<file path="src/rtl/pipe_ctrl_pkg.sv">
// Shared types and constants for the RV32I pipeline stall/flush/halt controller.
// The step state is only reachable when PIPE_CTRL_SINGLE_STEP_EN is defined.
package pipe_ctrl_pkg;

  localparam int unsigned CNT_W_DEFAULT = 32;
  localparam logic [4:0]  REG_ZERO      = 5'd0;

  typedef enum logic [1:0] {
    ST_RUN,
    ST_HALTED,
    ST_RELEASE,
    ST_STEP
  } state_t;

  typedef struct packed {
    logic pc_stop;
    logic ifid_stop;
    logic ifid_nop;
    logic idex_stop;
    logic idex_nop;
    logic exmem_stop;
    logic memwb_stop;
  } ctrl_t;

  // Whole-pipe hold: every stage register keeps its contents, no bubbles.
  function automatic ctrl_t ctrl_freeze();
    ctrl_t c;
    c            = '0;
    c.pc_stop    = 1'b1;
    c.ifid_stop  = 1'b1;
    c.idex_stop  = 1'b1;
    c.exmem_stop = 1'b1;
    c.memwb_stop = 1'b1;
    return c;
  endfunction

  // Taken branch: squash the two wrong-path instructions behind EX.
  function automatic ctrl_t ctrl_flush();
    ctrl_t c;
    c          = '0;
    c.ifid_nop = 1'b1;
    c.idex_nop = 1'b1;
    return c;
  endfunction

  // Load-use: hold PC and IF/ID, bubble into EX, let the load move on.
  function automatic ctrl_t ctrl_load_use();
    ctrl_t c;
    c           = '0;
    c.pc_stop   = 1'b1;
    c.ifid_stop = 1'b1;
    c.idex_nop  = 1'b1;
    return c;
  endfunction

endpackage

</file>
<file path="src/rtl/hazard_detect.sv">
// Combinational load-use hazard compare between the ID operands and the EX load.
module hazard_detect
  import pipe_ctrl_pkg::*;
(
  input  logic [4:0] i_id_rs1,
  input  logic [4:0] i_id_rs2,
  input  logic       i_id_use_rs1,
  input  logic       i_id_use_rs2,
  input  logic       i_ex_mem_read,
  input  logic [4:0] i_ex_rd,
  output logic       o_load_use_hazard
);

  logic w_rs1_match;
  logic w_rs2_match;
  logic w_rd_live;

  assign w_rd_live   = i_ex_mem_read & (i_ex_rd != REG_ZERO);
  assign w_rs1_match = i_id_use_rs1 & (i_id_rs1 == i_ex_rd);
  assign w_rs2_match = i_id_use_rs2 & (i_id_rs2 == i_ex_rd);

  assign o_load_use_hazard = w_rd_live & (w_rs1_match | w_rs2_match);

endmodule

</file>
<file path="src/rtl/pipeline_ctrl.sv">
// Stall/flush/halt scheduler for the 5-stage RV32I pipeline, plus debug counters.
// Optional single-step from halt: define PIPE_CTRL_SINGLE_STEP_EN.
module pipeline_ctrl
  import pipe_ctrl_pkg::*;
#(
  parameter int unsigned CNT_W = CNT_W_DEFAULT
) (
  input  logic             clk,
  input  logic             rst,
  input  logic [4:0]       id_rs1,
  input  logic [4:0]       id_rs2,
  input  logic             id_use_rs1,
  input  logic             id_use_rs2,
  input  logic             ex_mem_read,
  input  logic [4:0]       ex_rd,
  input  logic             ex_branch_taken,
  input  logic             mem_busy,
  input  logic             wb_ebreak,
  input  logic             wb_nop,
  input  logic             resume,
  input  logic             step,
  output logic             pc_stop,
  output logic             ifid_stop,
  output logic             ifid_nop,
  output logic             idex_stop,
  output logic             idex_nop,
  output logic             exmem_stop,
  output logic             memwb_stop,
  output logic             halted,
  output logic [CNT_W-1:0] cycle_cnt,
  output logic [CNT_W-1:0] instret_cnt
);

  state_t           r_state;
  state_t           w_next_state;
  ctrl_t            w_ctrl;
  logic             w_load_use;
  logic             w_halt_entry;
  logic [CNT_W-1:0] r_cycle_cnt;
  logic [CNT_W-1:0] r_instret_cnt;

`ifndef PIPE_CTRL_SINGLE_STEP_EN
  logic w_step_unused;
  assign w_step_unused = step;
`endif

  hazard_detect u_hazard_detect (
    .i_id_rs1          (id_rs1),
    .i_id_rs2          (id_rs2),
    .i_id_use_rs1      (id_use_rs1),
    .i_id_use_rs2      (id_use_rs2),
    .i_ex_mem_read     (ex_mem_read),
    .i_ex_rd           (ex_rd),
    .o_load_use_hazard (w_load_use)
  );

  // Only RUN honours ebreak; RELEASE/STEP must let the resident ebreak retire.
  assign w_halt_entry = (r_state == ST_RUN) & wb_ebreak & ~wb_nop;

  always_ff @(posedge clk or posedge rst) begin
    if (rst) begin
      r_state <= ST_RUN;
    end else begin
      r_state <= w_next_state;
    end
  end

  always_comb begin
    w_next_state = r_state;
    w_ctrl       = '0;

    case (r_state)
      ST_RUN: begin
        if (w_halt_entry) begin
          w_next_state = ST_HALTED;
        end
      end
      ST_HALTED: begin
        if (resume) begin
          w_next_state = ST_RELEASE;
        end
`ifdef PIPE_CTRL_SINGLE_STEP_EN
        else if (step) begin
          w_next_state = ST_STEP;
        end
`endif
      end
      ST_RELEASE: begin
        w_next_state = ST_RUN;
      end
`ifdef PIPE_CTRL_SINGLE_STEP_EN
      ST_STEP: begin
        w_next_state = ST_HALTED;
      end
`endif
      default: begin
        w_next_state = ST_RUN;
      end
    endcase

    if ((r_state == ST_HALTED) || w_halt_entry || mem_busy) begin
      w_ctrl = ctrl_freeze();
    end else if (ex_branch_taken) begin
      w_ctrl = ctrl_flush();
    end else if (w_load_use) begin
      w_ctrl = ctrl_load_use();
    end
  end

  always_ff @(posedge clk or posedge rst) begin
    if (rst) begin
      r_cycle_cnt   <= '0;
      r_instret_cnt <= '0;
    end else begin
      if (r_state != ST_HALTED) begin
        r_cycle_cnt <= r_cycle_cnt + CNT_W'(1);
      end
      if (!wb_nop && !w_ctrl.memwb_stop) begin
        r_instret_cnt <= r_instret_cnt + CNT_W'(1);
      end
    end
  end

  assign pc_stop     = w_ctrl.pc_stop;
  assign ifid_stop   = w_ctrl.ifid_stop;
  assign ifid_nop    = w_ctrl.ifid_nop;
  assign idex_stop   = w_ctrl.idex_stop;
  assign idex_nop    = w_ctrl.idex_nop;
  assign exmem_stop  = w_ctrl.exmem_stop;
  assign memwb_stop  = w_ctrl.memwb_stop;
  assign halted      = (r_state == ST_HALTED);
  assign cycle_cnt   = r_cycle_cnt;
  assign instret_cnt = r_instret_cnt;

endmodule

</file>
<file path="config.mk">
export PLATFORM = ihp-sg13g2
export DESIGN_NAME = pipeline_ctrl
export DESIGN_NICKNAME = d
export VERILOG_FILES = /design/src/rtl/pipe_ctrl_pkg.sv /design/src/rtl/hazard_detect.sv /design/src/rtl/pipeline_ctrl.sv
export SDC_FILE = /design/constraint.sdc
export NUM_CORES = 1
export LEC_CHECK = 0
export BUFFER_PORTS_ARGS = -buffer_cell sg13g2_buf_2
export CORE_ASPECT_RATIO = 0.9
export CORE_MARGIN = 22
export CORE_UTILIZATION = 58
export CTS_BUF_LIST = sg13g2_buf_4
export DETAILED_ROUTE_END_ITERATION = 16
export HOLD_SLACK_MARGIN = 0.1
export PLACE_DENSITY = 0.94
export SYNTH_ARGS = -nofsm -noshare
export SYNTH_HDL_FRONTEND = slang
export SYNTH_HIERARCHICAL = 1
export SYNTH_SLANG_ARGS = --single-unit
export TNS_END_PERCENT = 5
</file>
<file path="constraint.sdc">
create_clock -name clk -period 4.7 [get_ports clk]
set_clock_uncertainty 0.15 [all_clocks]
set_input_delay 0.47 -clock clk [delete_from_list [all_inputs] [get_ports clk]]
set_output_delay 0.47 -clock clk [all_outputs]
set_load 0.005 [all_outputs]
</file>
==> results of run 1 <==
-- through the flow --
step / power, mW / util (%) / area, um2 / hold WS (ps)
finish: 1.26 / 72.9 / 6830 / 135
floorplan: 0.930 / - / 5610 / 102
global route: 1.31 / 72.9 / 6830 / 152
global placement: 0.991 / 69.5 / 6500 / 110
detailed placement: 1.00 / 69.5 / 6500 / 124
CTS: 1.27 / 72.9 / 6830 / 130
-- sequential cells by signal, summed over array words and instances (netlist names) --
register	cells
instret_cnt	32
r_state	2
cycle_cnt	32
-- worst register-to-register path, stage delays in order, from the launching register on --
cell      delay, ps
dfrbpq_1        220
and4_1          190
nand4_1         450
nor4_2          470
nand4_1         230
xnor2_1         140
-- layer usage --
| layer | GRT usage [%] | part of all wire (%) |
|---|---|---|
| Metal5 | 0 | 0 |
| Metal4 | 0 | 1.1 |
| Metal3 | 10.3 | 41 |
| Metal2 | 19.6 | 58 |
-- final cells by class --
| cell class | instances | share of cell area (%) |
|---|---|---|
| clock buffers | 17 | 3.62 |
| clock inverters | 14 | 1.12 |
| inverters | 16 | 1.28 |
| multi-input cells | 189 | 32.4 |
| flip-flops and latches | 66 | 47.4 |
| repair buffers | 110 | 14.2 |
-- worst paths after layout --
check                                         start                          end  slack, ps  depth (start not counted)
setup / recovery           cycle_cnt[4]$_DFFE_PP0P_    cycle_cnt[31]$_DFFE_PP0P_       2730                          5
hold / removal               r_state[1]$_DFFE_PP0P_       r_state[0]$_DFFE_PP0P_        130                          1
setup reg to reg           cycle_cnt[4]$_DFFE_PP0P_    cycle_cnt[31]$_DFFE_PP0P_       2730                          5
hold reg to reg              r_state[1]$_DFFE_PP0P_       r_state[0]$_DFFE_PP0P_        130                          1
max in group asynchronous                       rst  instret_cnt[19]$_DFFE_PP0P_       3170                          6
min in group asynchronous                       rst    cycle_cnt[21]$_DFFE_PP0P_        340                          2
-- logic make-up (layout without fill, tap and decap cells) --
kind of cell    after synthesis  count (layout)  share of synthesized area [%]
xor+xnor                     74              74                           19.1
buf+inv                      25             157                           3.01
flops                        66              66                           57.6
mux                           1               1                          0.323
simple gates                108             108                           18.8
compound gates                6               6                           1.07
-- cell usage in the layout, fill, tap and decap left out, types with 3 or more instances in the layout --
| master | Yosys | routed |
|---|---|---|
| and2_1 | 6 | 6 |
| and4_1 | 7 | 7 |
| buf_1 | 6 | 14 |
| buf_2 | 1 | 96 |
| buf_4 | 2 | 17 |
| dfrbpq_1 | 66 | 66 |
| inv_1 | 16 | 30 |
| nand2_1 | 20 | 20 |
| nand3_1 | 22 | 22 |
| nand4_1 | 17 | 17 |
| nor2_1 | 14 | 14 |
| nor3_1 | 7 | 7 |
| nor4_2 | 3 | 3 |
| o21ai_1 | 3 | 3 |
| xnor2_1 | 49 | 49 |
| xor2_1 | 25 | 25 |
-- report_power, final --
part           total (mW)  switching [mW]  internal [mW]
registers           0.864          0.0385          0.825
clock network       0.273           0.133          0.140
logic               0.127          0.0597         0.0676
==> impl_metrics.toml, run 1 <==
[placement]
portBuffers = 96
dp_slack_ps = 2730
hpwl_mm = 8.44
dp.cells = 381
gp_congestion = 0.567

[clock_tree]
cts-hold-fix-buffers = 0
cts.sinks = 66
clockBufferDepth = 2
root_buffer = "buf_4"
path_clk_slew_ps = 40
cts_tree = "built"
cts_made_buffers = 17
cts_setup_buffers = 0
cts_resized = 0
insertion_delay_ps = 280
htree_levels = 4

[floorplan]
io_pins = 98
initial_utilization_pct = 59.9
row_count = 24
die_w_um = 148
die_h_um = 137
taps = 0
die-area_um2 = 20300
core_area_um2 = 9360

[power]
vdd_drop_max_mv = 1.87
leakagePower_nw = 203
powerDensity_nw_per_um2 = 185

[sta]
tightest_slew_ps = 511
drv_slew = 0
layout_setup_ws_ps = 2730
hold_viol = 0
relSlewSlack_pct = 79.6
period_share_pct = 41.9
rsz0062_at_grt = "false"
finalSetupViolations = 0
fin_crit_ps = 1970
max_freq_ghz = 0.508
drv_fanout = 1
tns_ps = 0

[detailed_routing]
wl_per_cell_um = 25.5
wl_metal2_mm = 6.09
dr_total_vias = 2280
routed-wl-metal4_um = 116
vias_per_cell = 5.53
final_antenna_net_count = 0
drc = 0
wirelength_mm = 10.5
drt_iter0_markers = 180
wl_metal3_mm = 4.28
dr.pass1.iters = 4

[outcome]
status = "finished, violations left"
violations = "max-fanout violations"

[yosys]
synth_cell_types = 27
yosysTopAreaCellShare_pct = 57.6
synthCells = 280
syn_nets = 306
synthesis.area_um2 = 5610
synth-seq-cells = 66
netlist_top_cells_count = "dfrbpq_1 (66), xnor2_1 (49), xor2_1 (25)"
synth-seq-area-share_pct = 57.6
ys.flop_type = "dfrbpq_1"
synth_most_common_cell = "dfrbpq_1"
synth_top_area_cell = "dfrbpq_1"
avgSynthCellArea_um2 = 20.0
yosys-top-cells-area = "dfrbpq_1 (58%), xnor2_1 (13%), xor2_1 (6.5%)"
synth_warnings = 4

[global_routing]
grt_pass1_vias = 2388
antenna_found_initial = 0
grt_max_degree = 17
grt_util_all_layers_pct = 7.21
gr-total-overflow = 0
grt_pass1_wl_mm = 16.3

[worst_setup_path]
cp_data_required_time_ps = 4700
cp_data_arrival_time_ps = 1970
worstSetupEndpointType = "flop"
cpLargestDelayFamily = "simple AND/OR/NAND/NOR gates"
cpPeakStageDelay_ps = 470
start_kind = "flop"
slowest_stage = "nor4_2"
cpMostUsedCell = "nand4_1"
critPathMaxFanout = 8
path_cells = "and4_1 -> nand4_1 -> nor4_2 -> nand4_1 -> xnor2_1"
path_buf_inv = 0
critical_path_class = "reg2reg"

[cells_and_area]
antennaDiodeCount = 0
layout.cells.non_filler = 412
layout-drive-gt1-share_pct = 28.9
register_area_um2 = 3230
syn_to_final_growth_pct = 21.6
nets = 426
fillerInstances = 396
multi_input_area_um2 = 2210

[run]
drv_cap = 0

[worst_hold_path]
hold_path_class = "reg2reg"
No activity file was read; power rests on OpenSTA's default activity.
==> run 2, diff against run 1 <==
--- a/config.mk
+++ b/config.mk
@@ -8,11 +8,11 @@
 export BUFFER_PORTS_ARGS = -buffer_cell sg13g2_buf_2
 export CORE_ASPECT_RATIO = 0.9
 export CORE_MARGIN = 22
-export CORE_UTILIZATION = 58
+export CORE_UTILIZATION = 54
 export CTS_BUF_LIST = sg13g2_buf_4
 export DETAILED_ROUTE_END_ITERATION = 16
 export HOLD_SLACK_MARGIN = 0.1
-export PLACE_DENSITY = 0.94
+export PLACE_DENSITY = 0.89
 export SYNTH_ARGS = -nofsm -noshare
 export SYNTH_HDL_FRONTEND = slang
 export SYNTH_HIERARCHICAL = 1
==> constraint.sdc (replaced) <==
create_clock -name clk -period 2 [get_ports clk]
set_clock_uncertainty 0.15 [all_clocks]
set_input_delay 0.2 -clock clk [delete_from_list [all_inputs] [get_ports clk]]
set_output_delay 0.2 -clock clk [all_outputs]
set_load 0.005 [all_outputs]
==> impl_metrics.toml, run 2 (synthesis gave the netlist of run 1 again) <==
[outcome]
status = "finished, violations left"
violations = "max-fanout violations"

[worst_hold_path]
hold_path_class = "in2async"

[power]
power_switching_mw = 0.538
combPwrFrac_pct = 10.2
leakagePower_nw = 238
seqPwrFrac_pct = 68.2
p_total_mw = 2.97
vdd_drop_max_mv = 5.70
swShare_pct = 18.1
powerDensity_nw_per_um2 = 430
p_int_mw = 2.43
clkPwrFrac_pct = 21.6

[cells_and_area]
most-common-layout-cells = "buf_2 (96), dfrbpq_1 (66), xnor2_1 (49), inv_1 (30), xor2_1 (25)"
nets = 433
antennaDiodeCount = 0
syn_to_final_growth_pct = 23.0
final_common_cell = "buf_2"
layout.cells.non_filler = 419
final_util_pct = 68.3
multi_input_area_um2 = 2210
layout-drive-gt1-share_pct = 28.4
fillerInstances = 486
register_area_um2 = 3230

[floorplan]
io_pins = 98
row_count = 25
initial_utilization_pct = 55.5
taps = 0
die-area_um2 = 21300
die_w_um = 151
core_area_um2 = 10100
die_h_um = 141

[worst_setup_path]
critPathMaxFanout = 6
worstSetupEndpointType = "flop"
critical_path_class = "reg2reg"
cp_data_required_time_ps = 2010
r2r-end = "instret_cnt[27]$_DFFE_PP0P_"
rrSetupSlack_ps = 390
cp_data_arrival_time_ps = 1620
rr_worst_depth = 6
start_kind = "flop"
r2r-start = "instret_cnt[8]$_DFFE_PP0P_"

[global_routing]
grt_util_all_layers_pct = 7.07
grt_pass1_wl_mm = 16.8
grt_max_degree = 17
gr-total-overflow = 0
antenna_found_initial = 0
grt_pass1_vias = 2431

[placement]
dp.cells = 385
hpwl_mm = 8.55
gp_congestion = 0.591
portBuffers = 96

[run]
drv_cap = 0

[sta]
drv_fanout = 1
period_share_pct = 80.7
rsz0062_at_grt = "false"
tns_ps = 0
finalSetupViolations = 0
max_freq_ghz = 0.620
fin_crit_ps = 1610
hold_viol = 0
tightest_slew_ps = 387
drv_slew = 0
relSlewSlack_pct = 84.6

[clock_tree]
root_buffer = "buf_4"
cts.sinks = 66
insertion_delay_ps = 280
htree_levels = 4
cts_tree = "built"
clockBufferDepth = 2
cts_made_buffers = 17
path_clk_slew_ps = 40
cts_setup_buffers = 0

[detailed_routing]
wl_metal2_mm = 6.13
wirelength_mm = 10.8
final_antenna_net_count = 0
wl_per_cell_um = 25.7
wl_metal3_mm = 4.48
vias_per_cell = 5.47
dr_total_vias = 2291
drc = 0
dr.pass1.iters = 4
highest_layer = "Metal4"
drt_iter0_markers = 115
routed-wl-metal4_um = 139
==> run 2: cell count changes in the layout (fill, tap and decap cells not counted) <==
cell           delta
dlygate4sd3_1     +3
buf_1             +4
==> run 2: cell type report <==
class                      instances  share of cell area, %
timing repair buffer             117                   15.2
inverter                          16                   1.26
clock buffer                      17                   3.57
multi-input combinational        189                   32.0
clock inverter                    14                   1.10
sequential                        66                   46.8
==> run 2: how the worst max path moves through the flow <==
stage | startpoint | depth (start not counted) | endpoint
final | instret_cnt[8]$_DFFE_PP0P_ | 6 | instret_cnt[27]$_DFFE_PP0P_
after floorplan | rst | 1 | cycle_cnt[0]$_DFFE_PP0P_
after detailed placement | instret_cnt[8]$_DFFE_PP0P_ | 6 | instret_cnt[27]$_DFFE_PP0P_
after global placement | instret_cnt[8]$_DFFE_PP0P_ | 6 | instret_cnt[30]$_DFFE_PP0P_
after CTS | instret_cnt[8]$_DFFE_PP0P_ | 6 | instret_cnt[27]$_DFFE_PP0P_
after global routing | instret_cnt[8]$_DFFE_PP0P_ | 6 | instret_cnt[27]$_DFFE_PP0P_
==> run 2: through the flow <==
stage | instance area (um2) | setup slack (ps) | hold slack (ps)
after floorplan | 5610 | 288 | 102
after global placement | 6530 | 428 | 113
after detailed placement | 6530 | 365 | 123
after CTS | 6900 | 363 | 110
after global routing | 6900 | 244 | 126
final | 6900 | 387 | 129
==> run 2: power groups by stage <==
| stage | Combinational (mW) | Sequential, mW | Clock [mW] |
|---|---|---|---|
| after floorplan | 0.159 | 2.03 | 0 |
| after global placement | 0.294 | 2.04 | 0 |
| after detailed placement | 0.302 | 2.04 | 0 |
| after CTS | 0.307 | 2.02 | 0.661 |
| after global routing | 0.335 | 2.03 | 0.712 |
| final | 0.303 | 2.03 | 0.641 |
==> run 2: worst max-delay path, stage by stage (launching register included) <==
cell and delay, ps:
dfrbpq_1 240, nand4_1 170, nor4_1 210, nand4_1 260
buf_1 160, nor3_1 150, xor2_1 140
==> run 2: layer usage <==
| metal | GRT usage [%] | vias up |
|---|---|---|
| Metal1 | - | 1258 |
| Metal2 | 19.0 | 999 |
| Metal3 | 10.4 | 34 |
| Metal4 | 0 | 0 |
| Metal5 | 0 | - |
==> run 2: repair_timing <==
action                                  CTS  global route
endpoints found under the setup margin    0             0
hold buffers                              3             0
gates resized for setup                   0             0
endpoints found under the hold margin     2             0
==> run 3, diff against run 2 <==
--- a/config.mk
+++ b/config.mk
@@ -5,14 +5,15 @@
 export SDC_FILE = /design/constraint.sdc
 export NUM_CORES = 1
 export LEC_CHECK = 0
+export ABC_AREA = 1
 export BUFFER_PORTS_ARGS = -buffer_cell sg13g2_buf_2
 export CORE_ASPECT_RATIO = 0.9
 export CORE_MARGIN = 22
-export CORE_UTILIZATION = 54
+export CORE_UTILIZATION = 48
 export CTS_BUF_LIST = sg13g2_buf_4
 export DETAILED_ROUTE_END_ITERATION = 16
 export HOLD_SLACK_MARGIN = 0.1
-export PLACE_DENSITY = 0.89
+export PLACE_DENSITY = 0.84
 export SYNTH_ARGS = -nofsm -noshare
 export SYNTH_HDL_FRONTEND = slang
 export SYNTH_HIERARCHICAL = 1
==> constraint.sdc (replaced) <==
create_clock -name clk -period 1.35 [get_ports clk]
set_clock_uncertainty 0.15 [all_clocks]
set_input_delay 0.135 -clock clk [delete_from_list [all_inputs] [get_ports clk]]
set_output_delay 0.135 -clock clk [all_outputs]
set_load 0.005 [all_outputs]
==> impl_metrics.toml, run 3 <==
[outcome]
status = "finished, violations left"
violations = "max-fanout violations, negative setup slack"

[worst_setup_path]
slowest_stage = "nand4_1"
cp_data_required_time_ps = 1370
path_buf_inv = 1
start_kind = "flop"
cpPeakStageDelay_ps = 210
critical_path_class = "reg2reg"
cp_data_arrival_time_ps = 2110
worstSetupEndpointType = "flop"
path_cells = "nand2_2 -> nor2_2 -> nand4_1 -> nor3_2 -> nand4_1 -> nor3_2 -> nand4_1 -> nor3_2 -> nand4_1 -> nor3_2 -> buf_1 -> nand3_1 -> nand2_1 -> nand2_1"
critPathMaxFanout = 5
cpLargestDelayFamily = "simple AND/OR/NAND/NOR gates"

[placement]
hpwl_mm = 9.22
portBuffers = 96
place_area_um2 = 7110
gp_congestion = 0.504

[detailed_routing]
wl_metal3_mm = 4.49
final_antenna_net_count = 0
drc = 0
vias_per_cell = 4.98
drt_iter0_markers = 151
dr.pass1.iters = 4
routed-wl-metal4_um = 354
wl_metal2_mm = 7.50
wirelength_mm = 12.3
dr_total_vias = 2770
wl_per_cell_um = 22.2

[worst_hold_path]
hold_path_class = "in2reg"

[clock_tree]
root_buffer = "buf_4"
path_clk_slew_ps = 40
cts-hold-fix-buffers = 3
cts.sinks = 66
cts_made_buffers = 17
clockBufferDepth = 2
insertion_delay_ps = 280
cts_tree = "built"
htree_levels = 4

[global_routing]
grt_util_all_layers_pct = 7.42
antenna_found_initial = 0
grt_pass1_wl_mm = 19.0
gr-total-overflow = 0
grt_pass1_vias = 2924
grt_max_degree = 17

[cells_and_area]
syn_to_final_growth_pct = 43.5
final_cell_area_um2 = 8000
layout-drive-gt1-share_pct = 34.5
fillerInstances = 493
most-common-layout-cells = "buf_2 (111), buf_1 (106), dfrbpq_1 (61), inv_1 (48), xnor2_1 (39)"
final_common_cell = "buf_2"
antennaDiodeCount = 0
nets = 570

[floorplan]
die_w_um = 158
initial_utilization_pct = 50.0
die-area_um2 = 23000
row_count = 26
taps = 0
core_area_um2 = 11100
io_pins = 98
die_h_um = 146

[power]
vdd_drop_max_mv = 12.6
powerDensity_nw_per_um2 = 581
leakagePower_nw = 254
p_total_mw = 4.65

[yosys]
syn_nets = 330
synth-seq-cells = 66
yosys-top-cells-area = "dfrbpq_1 (58%), xnor2_1 (10%), xor2_1 (5.2%)"
synth_warnings = 4
synth_most_common_cell = "dfrbpq_1"
synthCells = 304
yosysTopAreaCellShare_pct = 58.0
synth_top_area_cell = "dfrbpq_1"
synth-seq-area-share_pct = 58.0
synth_cell_types = 22
ys.flop_type = "dfrbpq_1"
synthesis.area_um2 = 5570
netlist_top_cells_count = "dfrbpq_1 (66), xnor2_1 (39), nand2_1 (37)"
avgSynthCellArea_um2 = 18.3

[sta]
relSlewSlack_pct = 91.5
period_share_pct = 154
tightest_slew_ps = 214
fin_crit_ps = 2090
drv_slew = 0
max_freq_ghz = 0.479
layout_setup_ws_ps = -736
drv_fanout = 1
rsz0062_at_grt = "true"
hold_viol = 0
finalSetupViolations = 39
holdWs_ps = 47.0

[run]
drv_cap = 0
run 3: changes by cell type after synthesis, sizes merged, moves of 7 or more:
cell,before,now
and4,7,0
nor2b,0,16
nand3,22,12
inv,16,41
nand2,20,40
xnor2,49,39
nor3,8,20
nand4,17,7
run 3: cell type report:
class | instances | area, um2 | area share [%]
timing repair buffer | 225 | 1970 | 24.6
clock inverter | 14 | 76.2 | 0.953
multi-input combinational | 193 | 2220 | 27.8
clock buffer | 17 | 247 | 3.09
sequential | 66 | 3240 | 40.5
inverter | 41 | 243 | 3.04
run 3: through the flow:
| stage | setup slack (ps) | setup TNS (ps) | util [%] | cells |
|---|---|---|---|---|
| CTS | -614 | -12970 | 70.4 | 553 |
| global placement | -518 | -11600 | 63.9 | 488 |
| floorplan | -772 | -33550 | - | 304 |
| global route | -893 | -21400 | 71.8 | 556 |
| detailed placement | -680 | -15100 | 63.9 | 488 |
| finish | -736 | -15970 | 71.8 | 556 |
run 3: power by group:
group	total, mW	internal (mW)	switching, mW
sequential	2.95	2.89	0.0673
clock	0.966	0.489	0.478
combinational	0.726	0.391	0.335
total	4.65	3.77	0.880
run 3: logic make-up after synthesis:
family                 after synthesis  synth area share, %
AO/OA/AOI/OAI                       15                 2.44
XOR/XNOR                            59                 15.4
buffers and inverters               45                 4.82
flip-flops                          66                 58.0
AND/OR/NAND/NOR                    119                 19.3
run 3: per-layer routing:
layer	vias up	GRT usage, %	part of all wire, %
Metal4	0	0.0197	2.9
Metal5	-	0	0
Metal2	1212	20.2	61
Metal1	1502	-	-
Metal3	56	10.5	36
run 3: worst min-delay path: stages:
cell,delay (ps)
buf_2,50
buf_1,70
nor2_2,60
buf_8,90
xor2_1,50
run 3: path summary, 6_finish.rpt:
path,start,to,slack (ps),depth (start not counted)
setup / recovery,instret_cnt[1]$_DFFE_PP0P_,instret_cnt[31]$_DFFE_PP0P_,-740,14
hold / removal,wb_nop,instret_cnt[0]$_DFFE_PP0P_,50,5
max in group asynchronous,rst,instret_cnt[4]$_DFFE_PP0P_,200,5
setup reg to reg,instret_cnt[1]$_DFFE_PP0P_,instret_cnt[31]$_DFFE_PP0P_,-740,14
hold reg to reg,cycle_cnt[30]$_DFFE_PP0P_,cycle_cnt[30]$_DFFE_PP0P_,150,1
min in group asynchronous,rst,instret_cnt[19]$_DFFE_PP0P_,470,3
run 3: what timing repair did:
action | in CTS | in global routing
pin swaps | 5 | 8
setup buffers | 31 | 3
hold endpoints to repair | 6 | 4
resized for setup | 31 | 29
endpoints found under the setup margin | 55 | 54
